**src/rtl/display_arbiter.sv**
```systemverilog
// display_arbiter: round-robin owner selection for a shared 4-digit display.
// One of three requesters owns the display for at most HOLD_CYCLES cycles,
// followed by BLANK_CYCLES of blanking before the next owner is chosen in IDLE.
// All outputs are registered; ack pulses for one cycle when an ownership ends.
module display_arbiter #(
  parameter logic [31:0] HOLD_CYCLES  = 32'd50000000,
  parameter logic [31:0] BLANK_CYCLES = 32'd1000
) (
  input  logic        clk,
  input  logic        rst,
  input  logic [2:0]  req,
  input  logic [15:0] data0,
  input  logic [15:0] data1,
  input  logic [15:0] data2,
  output logic [2:0]  grant,
  output logic [2:0]  ack,
  output logic [15:0] digits,
  output logic        blank,
  output logic        busy,
  output logic [1:0]  state_dbg
);

  typedef enum logic [1:0] {
    ST_IDLE  = 2'd0,
    ST_SHOW  = 2'd1,
    ST_BLANK = 2'd2
  } state_t;

  state_t      state_q, state_d;
  logic [2:0]  grant_q, grant_d;
  logic [2:0]  ack_q, ack_d;
  logic [15:0] digits_q, digits_d;
  logic        blank_q, blank_d;
  logic        busy_q, busy_d;
  logic [1:0]  last_q, last_d;
  logic [1:0]  owner_q, owner_d;
  logic [31:0] hold_cnt_q, hold_cnt_d;
  logic [31:0] blank_cnt_q, blank_cnt_d;

  logic        win_valid;
  logic [1:0]  win_idx;

  // Digit codes are forwarded untouched, including values above 9.
  function automatic logic [15:0] sel_data(input logic [1:0] idx,
                                           input logic [15:0] d0,
                                           input logic [15:0] d1,
                                           input logic [15:0] d2);
    case (idx)
      2'd0:    sel_data = d0;
      2'd1:    sel_data = d1;
      2'd2:    sel_data = d2;
      default: sel_data = 16'h0000;
    endcase
  endfunction

  // Round-robin pick: scan last+3, last+2, last+1 so the closest successor wins.
  always_comb begin
    win_valid = 1'b0;
    win_idx   = 2'd0;
    for (int k = 3; k >= 1; k--) begin
      int cand;
      cand = (int'(last_q) + k) % 3;
      if (req[cand]) begin
        win_valid = 1'b1;
        win_idx   = 2'(cand);
      end
    end
  end

  // Next-state and registered-output computation for the IDLE/SHOW/BLANK FSM.
  always_comb begin
    state_d     = state_q;
    grant_d     = grant_q;
    ack_d       = 3'b000;
    digits_d    = digits_q;
    blank_d     = blank_q;
    busy_d      = busy_q;
    last_d      = last_q;
    owner_d     = owner_q;
    hold_cnt_d  = hold_cnt_q;
    blank_cnt_d = blank_cnt_q;
    case (state_q)
      ST_IDLE: begin
        grant_d  = 3'b000;
        digits_d = 16'h0000;
        blank_d  = 1'b1;
        busy_d   = 1'b0;
        if (win_valid) begin
          state_d    = ST_SHOW;
          grant_d    = 3'b001 << win_idx;
          owner_d    = win_idx;
          last_d     = win_idx;
          digits_d   = sel_data(win_idx, data0, data1, data2);
          hold_cnt_d = HOLD_CYCLES - 32'd1;
          blank_d    = 1'b0;
          busy_d     = 1'b1;
        end
      end
      ST_SHOW: begin
        // Expiry and release may coincide; both take this single exit path,
        // so only one ack pulse is produced.
        if ((hold_cnt_q == 32'd0) || !req[owner_q]) begin
          state_d     = ST_BLANK;
          ack_d       = grant_q;
          grant_d     = 3'b000;
          digits_d    = 16'h0000;
          blank_d     = 1'b1;
          busy_d      = 1'b1;
          blank_cnt_d = BLANK_CYCLES - 32'd1;
        end else begin
          digits_d   = sel_data(owner_q, data0, data1, data2);
          blank_d    = 1'b0;
          hold_cnt_d = hold_cnt_q - 32'd1;
        end
      end
      ST_BLANK: begin
        grant_d  = 3'b000;
        digits_d = 16'h0000;
        blank_d  = 1'b1;
        if (blank_cnt_q == 32'd0) begin
          state_d = ST_IDLE;
          busy_d  = 1'b0;
        end else begin
          blank_cnt_d = blank_cnt_q - 32'd1;
          busy_d      = 1'b1;
        end
      end
      default: begin
        state_d  = ST_IDLE;
        grant_d  = 3'b000;
        digits_d = 16'h0000;
        blank_d  = 1'b1;
        busy_d   = 1'b0;
      end
    endcase
  end

  // State registers; reset aborts any ownership without an ack.
  always_ff @(posedge clk) begin
    if (rst) begin
      state_q     <= ST_IDLE;
      grant_q     <= 3'b000;
      ack_q       <= 3'b000;
      digits_q    <= 16'h0000;
      blank_q     <= 1'b1;
      busy_q      <= 1'b0;
      last_q      <= 2'd2;
      owner_q     <= 2'd0;
      hold_cnt_q  <= 32'd0;
      blank_cnt_q <= 32'd0;
    end else begin
      state_q     <= state_d;
      grant_q     <= grant_d;
      ack_q       <= ack_d;
      digits_q    <= digits_d;
      blank_q     <= blank_d;
      busy_q      <= busy_d;
      last_q      <= last_d;
      owner_q     <= owner_d;
      hold_cnt_q  <= hold_cnt_d;
      blank_cnt_q <= blank_cnt_d;
    end
  end

  assign grant     = grant_q;
  assign ack       = ack_q;
  assign digits    = digits_q;
  assign blank     = blank_q;
  assign busy      = busy_q;
  assign state_dbg = state_q;

endmodule

```
**config.mk**
```make
export PLATFORM = asap7
export DESIGN_NAME = display_arbiter
export DESIGN_NICKNAME = d
export VERILOG_FILES = /design/src/rtl/display_arbiter.sv
export SDC_FILE = /design/constraint.sdc
export NUM_CORES = 1
export LEC_CHECK = 0
export BUFFER_PORTS_ARGS = -buffer_cell BUFx2_ASAP7_75t_R
export CORE_UTILIZATION = 55
export CORNER = WC
export DETAILED_ROUTE_END_ITERATION = 10
export MAX_ROUTING_LAYER = M5
export PLACE_DENSITY = 0.82
export SETUP_SLACK_MARGIN = 15.0
export SLEW_MARGIN = 20
export SYNTH_ARGS = -nofsm -noshare
export SYNTH_HDL_FRONTEND = slang
export SYNTH_SLANG_ARGS = --single-unit
```
**constraint.sdc**
```tcl
# times in ps, capacitances in fF
create_clock -name clk -period 548 [get_ports clk]
set_input_delay 109.6 -clock clk [delete_from_list [all_inputs] [get_ports clk]]
set_output_delay 109.6 -clock clk [all_outputs]
set_load 5 [all_outputs]
```
==> impl_metrics.env, run 1 <==
export IMPL_path_class="reg -> reg"
export IMPL_worstPathMaxFanout=13
export IMPL_wl_per_cell_microns=2.062
export IMPL_maxSlewViolCount=0
export IMPL_ir_drop_uv=1915
export IMPL_totalPowerFinal_mw=0.5684
export IMPL_syn_area_sq_um=87.51
export IMPL_synth_area_leader_cell="DFFHQNx1"
export IMPL_ys_seq_area_share_pct=30.99
export IMPL_drive_gt1_share_pct=40.86
export IMPL_cp_required_ps=625
export IMPL_root_buffer="BUFx4"
export IMPL_finalSetupViolations=0
export IMPL_nets=858
export IMPL_hold_ws_ps=87.84
export IMPL_cap_violations=0
export IMPL_critical_path_buf_inv_count=1
export IMPL_rr_startpoint="blank_cnt_q[11]"
export IMPL_synthDistinctLibCells=40
export IMPL_via_per_inst=7.640
export IMPL_hold_viol_final=0
export IMPL_final_cells=902
export IMPL_max_slew_margin_pct=36.01
export IMPL_numCtsBuffers=9
export IMPL_timing_critical_path_max_delay_family="simple AND/OR/NAND/NOR gates"
export IMPL_ctsHoldBuffers=0
export IMPL_first_pass_iters=4
export IMPL_synth_nets=780
export IMPL_num_io_pins=79
export IMPL_fillCellCount=769
export IMPL_n_antenna_cell=0
export IMPL_gr_usage_all_layers_pct=13.87
export IMPL_syn_mean_instance_area_sq_um=0.1204
export IMPL_dieHeight_microns=14.61
export IMPL_skew_ps=7.703
export IMPL_status="complete, no violations"
export IMPL_crit_path_cell_trace="AND4x2, AND3x1, AND5x2, AO21x2, BUFx6f, AO33x2, OA211x2"
export IMPL_cpMaxStageDelayCell="DFFHQNx1"
export IMPL_async_flop_share_pct=0
export IMPL_ys_warn_count=1
export IMPL_synth_seq_cells=93
export IMPL_grt_ovfl_total=0
export IMPL_areaGrowthSynthToFinish_pct=9.930
export IMPL_synthTopCellsByArea="DFFHQNx1 (31%), AND2x2 (7.1%), OA21x2 (6.9%)"
export IMPL_worst_pin_slew_ps=204.8
export IMPL_cts_tree="done"
export IMPL_start_kind="register"
export IMPL_grt_pass1_wl_mm=2.983
export IMPL_start_util_pct=56.00
export IMPL_io_buffers=78
export IMPL_min_period_ps=515.1
export IMPL_dieArea_sq_um=213.5
export IMPL_dp_hpwl_mm=1.363
export IMPL_clkLatencyLatePin_ps=96
export IMPL_synthFlopType="DFFHQNx1"
export IMPL_grt_setup_unrepaired="false"
export IMPL_setup_tns_ps=0
export IMPL_worstSetupEndpointType="register"
export IMPL_grt_pass1_vias=6425
export IMPL_netlist_area_leader_share_pct=30.99
export IMPL_finalWirelength_mm=1.860
export IMPL_crit_start="blank_cnt_q[11]"
export IMPL_wl_m2_microns=689
export IMPL_drc=0
export IMPL_grt_max_degree=38
export IMPL_yosys_top_cells_count="DFFHQNx1 (93), INVx1 (86), AND2x2 (71)"
export IMPL_dr_wl_m4_microns=219
export IMPL_path_clk_slew_ps=41
export IMPL_drt_iter0_drc=197
export IMPL_hold_path_class="in -> reg"
export IMPL_clock_path_buffers=2
export IMPL_die_w_microns=14.61
export IMPL_worstHoldStart="rst"
export IMPL_synthCells=727
export IMPL_num_rows=46
export IMPL_ant_nets=0
export IMPL_fmax_mhz=1942
export IMPL_gp_congestion=0.7317
export IMPL_fp_coreArea_sq_um=156.3
export IMPL_clock_sinks=93
export IMPL_yosysMostFrequentCell="DFFHQNx1"
export IMPL_leakagePower_nw=1192
export IMPL_cts_htree_levels=3
export IMPL_via_count=6891
export IMPL_fin_crit_sh_pct=93.99
export IMPL_slowest_delay_ps=98
export IMPL_critPathArrivalTime_ps=592
export IMPL_power_density_nw_per_um2=5908
export IMPL_dp_cells=880
export IMPL_dr_wl_m3_microns=904
==> cells by family (layout without fill, tap and decap cells) <==
group | Yosys count | after routing | share of synthesized area [%]
buf+inv | 152 | 235 | 11.00
simple gates | 250 | 250 | 27.24
xor+xnor | 1 | 1 | 0.1833
flops | 93 | 93 | 30.99
compound gates | 231 | 231 | 30.59
==> layout by cell type, fill, tap and decap left out, types with 21 or more instances in the layout <==
cell      Yosys  layout
AO22x1       34      34
AND3x1       40      40
OA21x2       59      59
BUFx2        50     130
DFFHQNx1     93      93
NAND2x1      34      34
AND2x2       71      71
AND4x1       25      25
AO21x1       40      40
OAI21x1      21      21
NOR2x1       24      24
OA211x2      26      26
INVx1        86      85
==> power by group <==
group,leakage (nW),internal (mW),switching (mW)
Combinational,907,0.122,0.141
Clock,33.9,0.0488,0.0527
Sequential,250,0.189,0.0137
==> routing by layer <==
layer  track usage [%]  part of all wire (%)  up-vias
M5               3.001                   2.5        0
M6                   -                     0        0
M4               2.356                    12       51
M7                   -                     0        -
M2               24.28                    37     3628
M3               21.96                    49      502
M1                   -                     -     2710
==> flip-flops by register name, indices dropped and copies added (netlist names) <==
register	cells
blank_cnt_q	32
hold_cnt_q	32
digits	16
ack	3
grant	3
last_q	2
state_dbg	2
blank	1
busy	1
owner_q	1
==> worst reg2reg max path, delay by kind of cell (launching register included) <==
kind	cells	stage delay [ps]
buf+inv	1	44
compound gates	3	143
simple gates	3	211
flops	1	98
==> final cells by class <==
class                           instances  area (sq um)  share of cell area [%]
Clock inverter                          2        0.1458                  0.1516
Sequential cell                        93         27.12                   28.19
Tap cell                               92         2.683                   2.789
Inverter                               87         3.835                   3.986
Clock buffer                           14         1.779                   1.849
Multi-Input combinational cell        482         50.77                   52.77
Timing Repair Buffer                  132         9.871                   10.26
==> final timing paths <==
kind | cells after the start | slack (ps) | endpoint
min | 3 | 88 | hold_cnt_q[1]
max | 7 | 33 | blank_cnt_q[25]
max reg2reg | 7 | 33 | blank_cnt_q[25]
min reg2reg | 2 | 90 | ack[0]
==> metrics by stage <==
| stage | utilization [%] | setup slack (ps) | cell area (sq um) |
|---|---|---|---|
| 2_1_floorplan | - | 19.75 | 87.51 |
| 3_3_place_gp | 60.05 | 40.18 | 93.84 |
| 3_5_place_dp | 60.05 | 30.06 | 93.84 |
| 4_1_cts | 61.28 | 24.17 | 95.76 |
| 5_1_grt | 61.56 | 19.89 | 96.20 |
| 6_report | 61.56 | 32.94 | 96.20 |
==> timing repair <==
action                     4_1_cts  5_1_grt
setup endpoints to repair        0        6
resized for setup                0        0
setup buffers                    0        6
Power figures use the tool's default switching activity.
==> run 2: changes to the inputs <==
Settings changed: CORE_UTILIZATION 55 to 40, PLACE_DENSITY 0.82 to 0.65.
==> run 2 against run 1 <==
Against the previous run: worst setup slack lost 1.5 ps; clock-buffer cell count shrank 1; register-to-register slack lost 2 ps; critical path depth grew 1; non-clock buffer count grew 9; sequential cell count is the same; utilization shrank 16 points; design area grew 1.1%; cell count grew 2.8%; largest cell class unchanged.
==> impl_metrics.env, run 2 (synthesis results as in run 1) <==
export IMPL_status="complete, no violations"
export IMPL_nets=867
export IMPL_dr_wl_m3_microns=854
export IMPL_numCtsBuffers=9
export IMPL_grt_max_degree=38
export IMPL_gp_congestion=0.6213
export IMPL_final_common_cell="BUFx2"
export IMPL_mostFrequentLayoutCells="BUFx2 (134), DFFHQNx1 (93), INVx1 (85)"
export IMPL_wl_m2_microns=804
export IMPL_worstSetupEndpointType="register"
export IMPL_fp_coreArea_sq_um=214.9
export IMPL_via_count=6755
export IMPL_setup_slack_ps=31.41
export IMPL_path_class="reg -> reg"
export IMPL_start_kind="register"
export IMPL_drive_gt1_share_pct=41.51
export IMPL_power_density_nw_per_um2=5839
export IMPL_ant_nets=0
export IMPL_clock_sinks=93
export IMPL_cts_tree="done"
export IMPL_max_slew_margin_pct=32.51
export IMPL_grt_setup_unrepaired="false"
export IMPL_worst_pin_slew_ps=216.0
export IMPL_critPathArrivalTime_ps=611
export IMPL_clock_path_buffers=2
export IMPL_io_buffers=78
export IMPL_finalSetupViolations=0
export IMPL_worstPathMaxFanout=8
export IMPL_path_clk_slew_ps=45
export IMPL_skew_ps=7.708
export IMPL_num_rows=54
export IMPL_cp_required_ps=642
export IMPL_root_buffer="BUFx4"
export IMPL_hold_viol_final=0
export IMPL_topRoutingLayerUsed="M5"
export IMPL_min_period_ps=516.6
export IMPL_drc=0
export IMPL_gr_usage_all_layers_pct=10.45
export IMPL_ctsHoldBuffers=0
export IMPL_cap_violations=0
export IMPL_cts_htree_levels=3
export IMPL_finalWirelength_mm=1.865
export IMPL_drt_iter0_drc=184
export IMPL_hold_path_class="in -> reg"
export IMPL_dp_hpwl_mm=1.322
export IMPL_grt_pass1_wl_mm=2.985
export IMPL_die_w_microns=16.79
export IMPL_start_util_pct=40.71
export IMPL_leakagePower_nw=1200
export IMPL_n_antenna_cell=0
export IMPL_grt_ovfl_total=0
export IMPL_via_per_inst=7.287
export IMPL_dieHeight_microns=16.79
export IMPL_first_pass_iters=4
export IMPL_grt_pass1_vias=6237
export IMPL_setup_tns_ps=0
export IMPL_clkLatencyLatePin_ps=98
export IMPL_num_io_pins=79
export IMPL_dp_slack_ps=24.25
export IMPL_fin_crit_sh_pct=94.27
export IMPL_dr_wl_m4_microns=164
export IMPL_dieArea_sq_um=281.9
export IMPL_fmax_mhz=1936
export IMPL_wl_per_cell_microns=2.012
export IMPL_areaGrowthSynthToFinish_pct=11.10
export IMPL_maxSlewViolCount=0
export IMPL_ir_drop_uv=1803
## run 2: path summary, 6_finish.rpt
check	startpoint	end	slack [ps]	depth (start not counted)
setup / recovery	hold_cnt_q[10]	blank_cnt_q[14]	31	8
hold / removal	rst	hold_cnt_q[31]	68	3
setup reg to reg	hold_cnt_q[10]	blank_cnt_q[14]	31	8
hold reg to reg	grant[0]	ack[0]	88	2
## run 2: metrics by stage
stage,power [mW],utilization [%],hold WS (ps),area [sq um],instances
floorplan,0.4357,-,86.91,87.51,727
finish,0.5676,45.23,68.22,97.22,927
global placement,0.4705,44.13,89.56,94.84,905
detailed placement,0.4709,44.13,90.67,94.84,905
global route,0.5883,45.23,64.60,97.22,927
CTS,0.5648,44.99,66.42,96.69,921
## run 2: critical path: stages (launching register included)
cell and delay [ps]:
DFFHQNx1 96, AND4x1 63, AND4x1 61, BUFx2 41, AND2x2 45, AOI22x1 43, BUFx2 62, AO221x1 48
OA211x2 53
## run 2: per-layer routing
metal  vias to the layer above  GRT usage (%)
M6                           0              -
M4                          44          1.961
M7                           -              -
M5                           0          1.685
M2                        3620          19.92
M1                        2728              -
M3                         363          15.53
## run 2: repair_timing
item,CTS,global route
endpoints found under the setup margin,0,7
resized for setup,0,0
setup buffers,0,6
## run 2: cell type report
| class | count | area (sq um) |
|---|---|---|
| Tap cell | 108 | 3.149 |
| Clock buffer | 13 | 1.560 |
| Sequential cell | 93 | 27.12 |
| Fill cell | 1119 | 117.7 |
| Timing Repair Buffer | 141 | 10.50 |
| Multi-Input combinational cell | 482 | 50.77 |
| Inverter | 87 | 3.835 |
| Clock inverter | 3 | 0.2916 |
## run 2: power breakdown
group	internal (mW)	switching [mW]	total [mW]
combinational	0.124	0.143	0.268
sequential	0.189	0.0121	0.201
clock	0.0430	0.0554	0.0984
total	0.356	0.211	0.568
==> run 3: changes to the inputs <==
==> constraint.sdc (replaced) <==
# times in ps, capacitances in fF
create_clock -name clk -period 548 [get_ports clk]
set_input_delay 0 -clock clk [delete_from_list [all_inputs] [get_ports clk]]
set_output_delay 0 -clock clk [all_outputs]
set_load 5 [all_outputs]
==> run 3 against run 2 <==
Against the previous run: wire length increased by 2.4%; clock-buffer cell count rose by 1; worst hold slack got worse by 55 ps; power is 6.3% higher; critical endpoint is now digits[8]; highest routed layer unchanged.
==> impl_metrics.env, run 3 (synthesis results as in run 1) <==
export IMPL_worstRegToRegCells=8
export IMPL_cap_violations=0
export IMPL_hold_viol_final=0
export IMPL_hold_ws_ps=12.96
export IMPL_clock_sinks=93
export IMPL_finalSetupViolations=0
export IMPL_skew_ps=7.732
export IMPL_die_w_microns=16.79
export IMPL_drive_gt1_share_pct=44.17
export IMPL_start_kind="register"
export IMPL_finalWirelength_mm=1.909
export IMPL_fin_crit_sh_pct=94.87
export IMPL_status="complete, no violations"
export IMPL_grt_pass1_vias=6340
export IMPL_leakagePower_nw=1267
export IMPL_place_area_sq_um=94.65
export IMPL_num_rows=54
export IMPL_critical_path_buf_inv_count=2
export IMPL_cp_required_ps=645
export IMPL_clkLatencyLatePin_ps=99
export IMPL_ant_nets=0
export IMPL_wl_per_cell_microns=1.976
export IMPL_final_common_cell="BUFx2"
export IMPL_regArea_sq_um=27.12
export IMPL_nets=906
export IMPL_path_clk_slew_ps=46
export IMPL_via_count=6908
export IMPL_path_depth=8
export IMPL_gp_congestion=0.6327
export IMPL_areaGrowthSynthToFinish_pct=15.20
export IMPL_max_slew_margin_pct=35.41
export IMPL_root_buffer="BUFx4"
export IMPL_hold_path_class="in -> reg"
export IMPL_final_core_util_pct=46.90
export IMPL_grt_pass1_wl_mm=3.018
export IMPL_first_pass_iters=4
export IMPL_multi_input_area_sq_um=50.77
export IMPL_worstSetupEndpointType="register"
export IMPL_clock_path_buffers=2
export IMPL_dp_hpwl_mm=1.338
export IMPL_numCtsBuffers=9
export IMPL_io_buffers=78
export IMPL_crit_path_cell_trace="AND4x1, AND4x1, AND4x2, NOR3x1, BUFx2, AND2x2, OA21x2, BUFx2"
export IMPL_final_cells=966
export IMPL_worstPathMaxFanout=9
export IMPL_via_per_inst=7.151
export IMPL_hold_path_depth=4
export IMPL_fmax_mhz=1923
export IMPL_dieArea_sq_um=281.9
export IMPL_num_io_pins=79
export IMPL_cpMaxStageDelayCell="DFFHQNx1"
export IMPL_worst_pin_slew_ps=206.7
export IMPL_drt_iter0_drc=160
export IMPL_maxSlewViolCount=0
export IMPL_drc=0
export IMPL_cts_tree="done"
export IMPL_fillCellCount=1125
export IMPL_timing_critical_path_max_delay_family="simple AND/OR/NAND/NOR gates"
export IMPL_slowest_delay_ps=99
export IMPL_dieHeight_microns=16.79
export IMPL_fp_coreArea_sq_um=214.9
export IMPL_mostFrequentLayoutCells="BUFx2 (174), DFFHQNx1 (93), INVx1 (85)"
export IMPL_setup_tns_ps=0
export IMPL_path_class="reg -> reg"
export IMPL_grt_ovfl_total=0
export IMPL_grt_setup_unrepaired="false"
export IMPL_start_util_pct=40.71
export IMPL_power_density_nw_per_um2=5986
export IMPL_cts_htree_levels=3
export IMPL_postLayoutCellArea_sq_um=100.8
export IMPL_ir_drop_uv=1591
export IMPL_critPathArrivalTime_ps=617
export IMPL_min_period_ps=519.9
export IMPL_gr_usage_all_layers_pct=10.57
export IMPL_n_antenna_cell=0
export IMPL_dp_cells=901
export IMPL_grt_max_degree=32
## run 3: cell count changes in the layout (fill, tap and decap cells not counted)
cell	delta
BUFx3	-2
BUFx4f	-2
INVx6	-1
INVx5	-1
BUFx2	+40
BUFx24	+2
BUFx6f	+1
INVx3	+1
BUFx10	+1
## run 3: final timing paths
| path | startpoint | slack, ps | end |
|---|---|---|---|
| worst max-delay path | hold_cnt_q[10] | 28 | digits[8] |
| worst min-delay path | req[2] | 13 | hold_cnt_q[7] |
| worst max register to register | hold_cnt_q[10] | 28 | digits[8] |
| worst min register to register | grant[0] | 84 | ack[0] |
## run 3: power breakdown
group	internal, mW	switching (mW)	leakage (nW)	total, mW
Combinational	0.129	0.144	967	0.274
Sequential	0.189	0.0127	250	0.202
Clock	0.0709	0.0565	49.5	0.127
Total	0.389	0.214	1270	0.603
## run 3: layout make-up
cell class | count | share of cell area (%)
inverter | 87 | 3.804
multi-input combinational | 482 | 50.36
timing repair buffer | 180 | 13.28
tap | 108 | 3.124
sequential | 93 | 26.90
clock inverter | 2 | 0.1446
clock buffer | 14 | 2.386
## run 3: tightest hold or removal path, stage by stage
cell and delay [ps]:
BUFx2 28, AOI22x1 37, OR4x1 51, AOI21x1 21
## run 3: stage by stage
stage	total power, mW	setup WS [ps]
floorplan	0.4357	19.75
detailed placement	0.4711	32.00
finish	0.6034	28.09
global placement	0.4712	39.98
global route	0.6229	16.33
CTS	0.6009	20.87
## run 3: what timing repair did
item | 4_1_cts | 5_1_grt
hold buffers | 42 | 0
hold endpoints to repair | 27 | 0
setup endpoints to repair | 0 | 15
gates resized for setup | 0 | 1
setup buffers | 0 | 7
## run 3: per-layer routing
metal,routed length [microns],track usage [%],up-vias
M6,0,-,0
M5,40,1.887,0
M2,816,19.70,3722
M1,-,-,2806
M3,900,16.04,335
M4,152,1.836,45
M7,0,-,-
